## config.mk

```make
export PLATFORM = asap7
export DESIGN_NAME = sha256_msg_padder
export DESIGN_NICKNAME = d
export VERILOG_FILES = /design/src/rtl/sha256_msg_padder.sv
export SDC_FILE = /design/constraint.sdc
export NUM_CORES = 1
export LEC_CHECK = 0
export ABC_AREA = 0
export BUFFER_PORTS_ARGS = -buffer_cell BUFx2_ASAP7_75t_R
export CORE_MARGIN = 2.5
export CORE_UTILIZATION = 45
export CORNER = BC
export CTS_BUF_LIST = BUFx16f_ASAP7_75t_R
export CTS_CLUSTER_DIAMETER = 8
export DETAILED_ROUTE_END_ITERATION = 10
export GPL_ROUTABILITY_DRIVEN = 0
export PLACE_DENSITY = 0.74
export SKIP_LAST_GASP = 1
export SLEW_MARGIN = 20
export SYNTH_ARGS = -nofsm -noshare
export SYNTH_HDL_FRONTEND = slang
export SYNTH_SLANG_ARGS = --single-unit
```

## constraint.sdc

```tcl
# times in ps, capacitances in fF
create_clock -name clk -period 320 [get_ports clk]
set_input_delay 32 -clock clk [delete_from_list [all_inputs] [get_ports clk]]
set_output_delay 32 -clock clk [all_outputs]
set_load 10 [all_outputs]
```

## src/rtl/sha256_msg_padder.sv

```systemverilog
// sha256_msg_padder: pads a word-streamed message to SHA-256 blocks and replays each block
// as 16 back-to-back words with a start pulse for the core.
module sha256_msg_padder #(
    parameter int NWORDS = 16,
    parameter int LEN_W  = 64
) (
    input  logic        clk,
    input  logic        rst,
    input  logic        msg_valid,
    output logic        msg_ready,
    input  logic [31:0] msg_word,
    input  logic [2:0]  msg_bytes,
    input  logic        msg_last,
    input  logic        core_rdy,
    output logic        blk_start,
    output logic        word_valid,
    output logic [31:0] word_out,
    output logic        blk_first,
    output logic        msg_done
);
    typedef enum logic [2:0] {FILL, PAD, LEN, WAIT, EMIT, DRAIN} state_t;
    state_t state_q, state_d;
    logic [31:0] mem_q [NWORDS];
    logic [4:0] widx_q, widx_d;
    logic [3:0] eidx_q, eidx_d;
    logic [LEN_W-1:0] bitlen_q, bitlen_d;
    logic first_q, first_d, pend80_q, pend80_d, lastblk_q, lastblk_d, lenblk_q, lenblk_d;
    logic [31:0] word_out_q, word_out_d;
    logic word_valid_q, word_valid_d, blk_start_q, blk_start_d, blk_first_q, blk_first_d;
    logic msg_done_q, msg_done_d;
    logic we, len_we, xfer, tail;
    logic [3:0] wa;
    logic [31:0] wd;
    logic [2:0] nb;
    always_ff @(posedge clk) begin
        if (rst) begin
            state_q      <= FILL;
            widx_q       <= '0;
            eidx_q       <= '0;
            bitlen_q     <= '0;
            first_q      <= 1'b1;
            pend80_q     <= 1'b0;
            lastblk_q    <= 1'b0;
            lenblk_q     <= 1'b0;
            word_out_q   <= '0;
            word_valid_q <= 1'b0;
            blk_start_q  <= 1'b0;
            blk_first_q  <= 1'b0;
            msg_done_q   <= 1'b0;
        end else begin
            state_q      <= state_d;
            widx_q       <= widx_d;
            eidx_q       <= eidx_d;
            bitlen_q     <= bitlen_d;
            first_q      <= first_d;
            pend80_q     <= pend80_d;
            lastblk_q    <= lastblk_d;
            lenblk_q     <= lenblk_d;
            word_out_q   <= word_out_d;
            word_valid_q <= word_valid_d;
            blk_start_q  <= blk_start_d;
            blk_first_q  <= blk_first_d;
            msg_done_q   <= msg_done_d;
        end
    end
    always_ff @(posedge clk) begin
        if (we) mem_q[wa] <= wd;
        if (len_we) begin
            mem_q[14] <= bitlen_q[63:32];
            mem_q[15] <= bitlen_q[31:0];
        end
    end
    assign xfer = msg_valid && state_q == FILL;
    assign nb   = msg_bytes > 3'd4 ? 3'd4 : msg_bytes;
    assign tail = msg_last && nb != 3'd4;
    assign wa   = widx_q[3:0];
    always_comb begin
        state_d   = state_q;
        widx_d    = widx_q;
        eidx_d    = eidx_q;
        bitlen_d  = bitlen_q;
        first_d   = first_q;
        pend80_d  = pend80_q;
        lastblk_d = lastblk_q;
        lenblk_d  = lenblk_q;
        we        = 1'b0;
        len_we    = 1'b0;
        wd        = msg_word;
        case (state_q)
            FILL: if (xfer) begin
                we       = 1'b1;
                widx_d   = widx_q + 5'd1;
                wd       = tail ? (msg_word & ~(32'hFFFF_FFFF >> {nb, 3'b000})) | (32'h8000_0000 >> {nb, 3'b000}) : msg_word;
                bitlen_d = bitlen_q + (tail ? LEN_W'({nb, 3'b000}) : LEN_W'(32));
                pend80_d = msg_last && !tail;
                lenblk_d = tail && widx_q == 5'd15;
                state_d  = widx_q == 5'd15 ? WAIT : (msg_last ? PAD : FILL);
            end
            PAD: begin
                wd = pend80_q ? 32'h8000_0000 : 32'h0;
                // index 14 without a pending marker means the marker already sits at 13
                if (widx_q == 5'd14 && !pend80_q) state_d = LEN;
                else begin
                    we       = 1'b1;
                    widx_d   = widx_q + 5'd1;
                    pend80_d = 1'b0;
                    state_d  = widx_q == 5'd13 ? LEN : (widx_q == 5'd15 ? WAIT : PAD);
                    lenblk_d = lenblk_q || widx_q == 5'd15;
                end
            end
            LEN: begin
                len_we    = 1'b1;
                lastblk_d = 1'b1;
                state_d   = WAIT;
            end
            WAIT: if (first_q || core_rdy) begin
                state_d = EMIT;
                eidx_d  = '0;
            end
            EMIT: begin
                eidx_d = eidx_q + 4'd1;
                if (eidx_q == 4'd15) begin
                    first_d  = 1'b0;
                    widx_d   = '0;
                    lenblk_d = 1'b0;
                    state_d  = (pend80_q || lenblk_q) ? PAD : (lastblk_q ? DRAIN : FILL);
                end
            end
            DRAIN: if (core_rdy) begin
                first_d   = 1'b1;
                bitlen_d  = '0;
                lastblk_d = 1'b0;
                state_d   = FILL;
            end
            default: state_d = FILL;
        endcase
    end
    always_comb begin
        msg_ready    = state_q == FILL;
        word_valid_d = state_q == EMIT;
        word_out_d   = state_q == EMIT ? mem_q[eidx_q] : 32'h0;
        blk_start_d  = state_q == EMIT && eidx_q == 4'd0;
        blk_first_d  = state_q == EMIT && first_q;
        msg_done_d   = state_q == DRAIN && core_rdy;
    end
    assign word_out   = word_out_q;
    assign word_valid = word_valid_q;
    assign blk_start  = blk_start_q;
    assign blk_first  = blk_first_q;
    assign msg_done   = msg_done_q;
endmodule

```

==> results.cfg <==
[finish]
area_growth_pct = 6.04
layout-drive-gt1-share = 0.301
num_antenna_cells = 0
fin_nets = 3489
layout_common_cells = DFFHQNx1 (622), AO21x1 (532), INVx1 (286), NOR2x1 (281), NAND2x1 (277)
final_common_cell = DFFHQNx1
instances_no_fill = 3764

[placed_design]
dp_hpwl_um = 7050
dp.cells = 3673
portBuffers = 76

[critical_path]
critPathKind = flop to flop
cp-end-kind = flop
critical_path.startpoint = state_q[0]
crit_path_max_fanout = 22
slowest_delay_ps = 67
slowest_stage = DFFHQNx1
path_depth = 6
crit_path_end = mem_q[5][10]
crit_path_frequent_cell = AND2x2
reg2reg_from = state_q[0]
cp.arrival_ps = 340
r2r_cells = 6
cp_data_required_time_ps = 380
cp_num_buf_inv = 1
start_kind = flop
critPathTopFamily = simple AND/OR/NAND/NOR gates
critical_path.cell_chain = OR5x1, AND3x1, BUFx6f, AND2x2, AND2x2, AO21x1
reg2reg_slack_ps = 40
reg2reg_to = mem_q[5][10]

[sta]
slew_violations = 0
hold_slack_ps = 4.82
hold_violations = 0
max_slew.worst_pin.slew_ps = 180
finalSetupViolCount = 0
final.setup.tns_ps = 0
rsz0062_at_grt = false
slew_headroom = 0.438
fmax_mhz = 3580
fin_skew_ps = 8.31
period_needed_ps = 280
finalCritPeriodShare = 0.874

[status]
status = finished, final reports clean

[synthesis]
synth_nets = 3517
synth.avg_cell_area_um2 = 0.126
synth.top_cell.area_share = 0.418
ys_ff_latch = 625
ys_types = 38
yosys_warnings = 1
netlist_area_um2 = 436
ys.flop_type = DFFHQNx1
synthCells = 3476
seq_area_frac_synth = 0.418
yosysTopAreaCell = DFFHQNx1
async_flop_share = 0
synthTopCellsByArea = DFFHQNx1 (42%), AO21x1 (11%), OA211x2 (7.0%)

[power]
p_leak_nw = 319
finalPower_mw = 10.4
p_per_area_nw_per_um2 = 22500
ir_drop_v = 0.00734

[floorplanning]
core_area_um2 = 956
die_y_um = 36.1
die_area_um2 = 1310
die_x_um = 36.1
initial_core_util = 0.457
rows = 114
ios = 77

[drt]
vias_per_cell = 8.21
drt.antenna.violating_nets = 0
first_iter_violations = 865
route.detailed.drc = 0
wl_um = 10400
firstDrtPassIters = 4
vias = 30910
wire_per_inst_um = 2.75

[clock_tree]
clock_latency_ps = 66
cts_buffer_depth = 3
cts_root_buffer = BUFx16f
cts_made_buffers = 39
clk_pin_slew_worst_paths_ps = 17
cts_tree = built
ctsResizeCount = 0
clock_sinks = 625
h-tree-depth = 2

[global_routing]
grt_pass1_wl_um = 15300
gr-total-overflow = 0
grt_pass1_vias = 26337
grt_max_degree = 66
grt_util_all_layers = 0.0908

[flow_run]
cap_violations = 0

[worst_hold_path]
hold_path_class = primary input to flop
==> metrics by stage <==
step / area [um^2] / utilization / setup slack, ps
final: 463 / 0.484 / 40.5
after detailed placement: 441 / 0.462 / 47.8
after CTS: 463 / 0.484 / 49.2
after global routing: 463 / 0.484 / 38.7
after global placement: 441 / 0.462 / 50.0
after floorplan: 436 / - / 74.8
==> cell type report <==
class | instances | area, um^2
inverter | 285 | 12.5
clock inverter | 28 | 6.12
multi-input combinational | 2278 | 220
timing repair buffer | 219 | 19.7
clock buffer | 43 | 13.8
fill | 4687 | 493
sequential | 625 | 182
tap | 286 | 8.34
==> report_power, final <==
| group | internal (mW) | switching, mW |
|---|---|---|
| registers | 3.97 | 0.370 |
| clock network | 1.33 | 1.30 |
| logic | 1.60 | 1.85 |
| total | 6.90 | 3.52 |
==> how the worst min path moves through the flow <==
| stage | startpoint | to | slack (ps) | depth (start not counted) |
|---|---|---|---|---|
| after floorplan | mem_q[14][17] | mem_q[14][17] | 34 | 1 |
| after global placement | mem_q[15][25] | mem_q[15][25] | 36 | 1 |
| after detailed placement | mem_q[14][25] | mem_q[14][25] | 36 | 1 |
| after CTS | msg_word[13] | mem_q[14][13] | 0.2 | 4 |
| after global routing | msg_word[11] | mem_q[14][11] | 4 | 4 |
| final | msg_word[13] | mem_q[14][13] | 5 | 4 |
==> state kept, by name, indices dropped and copies added, names as in the netlist <==
register / cells
bitlen_q: 61
blk_first: 1
blk_start: 1
eidx_q: 4
first_q: 1
lastblk_q: 1
lenblk_q: 1
mem_q: 512
msg_done: 1
pend80_q: 1
state_q: 3
widx_q: 5
word_out: 32
word_valid: 1
==> Yosys cell counts, types with 35 or more instances <==
master / count
DFFHQNx1: 625
OR4x1: 57
OAI21x1: 58
OA21x2: 150
INVx1: 285
AO21x1: 532
OA211x2: 262
NAND2x1: 277
OR3x1: 119
AOI21x1: 35
AND2x2: 244
OR2x2: 43
AND3x1: 78
NOR2x1: 281
BUFx2: 264
==> what timing repair did <==
item                      in CTS  in global routing
setup buffers                  0                  0
hold endpoints to repair      19                  0
hold buffers                  20                  0
==> tightest hold or removal path: cells and delay by family <==
kind	cells	cell delay [ps]
buffers and inverters	2	24
AO/OA/AOI/OAI	2	28
==> cell families (layout without fill, tap and decap cells) <==
group | count (synthesis) | in the layout | share of synthesized area
AOI/OAI and AO/OA | 1086 | 1086 | 0.253
xor gates and xnor gates | 39 | 39 | 0.0143
adders and majority gates | 3 | 3 | 0.00107
buffers and inverters | 573 | 575 | 0.0785
DFF | 625 | 625 | 0.418
and+or+nand+nor | 1150 | 1150 | 0.236
==> layer usage <==
| metal | vias to the layer above | track usage | wire length, um |
|---|---|---|---|
| M4 | 157 | 0.0230 | 1230 |
| M7 | - | 0.000381 | 4 |
| M1 | 11683 | - | - |
| M6 | 4 | 0.000324 | 3 |
| M2 | 17037 | 0.229 | 4140 |
| M3 | 2025 | 0.176 | 4800 |
| M5 | 4 | 0.0118 | 175 |
Power figures use the tool's default switching activity.
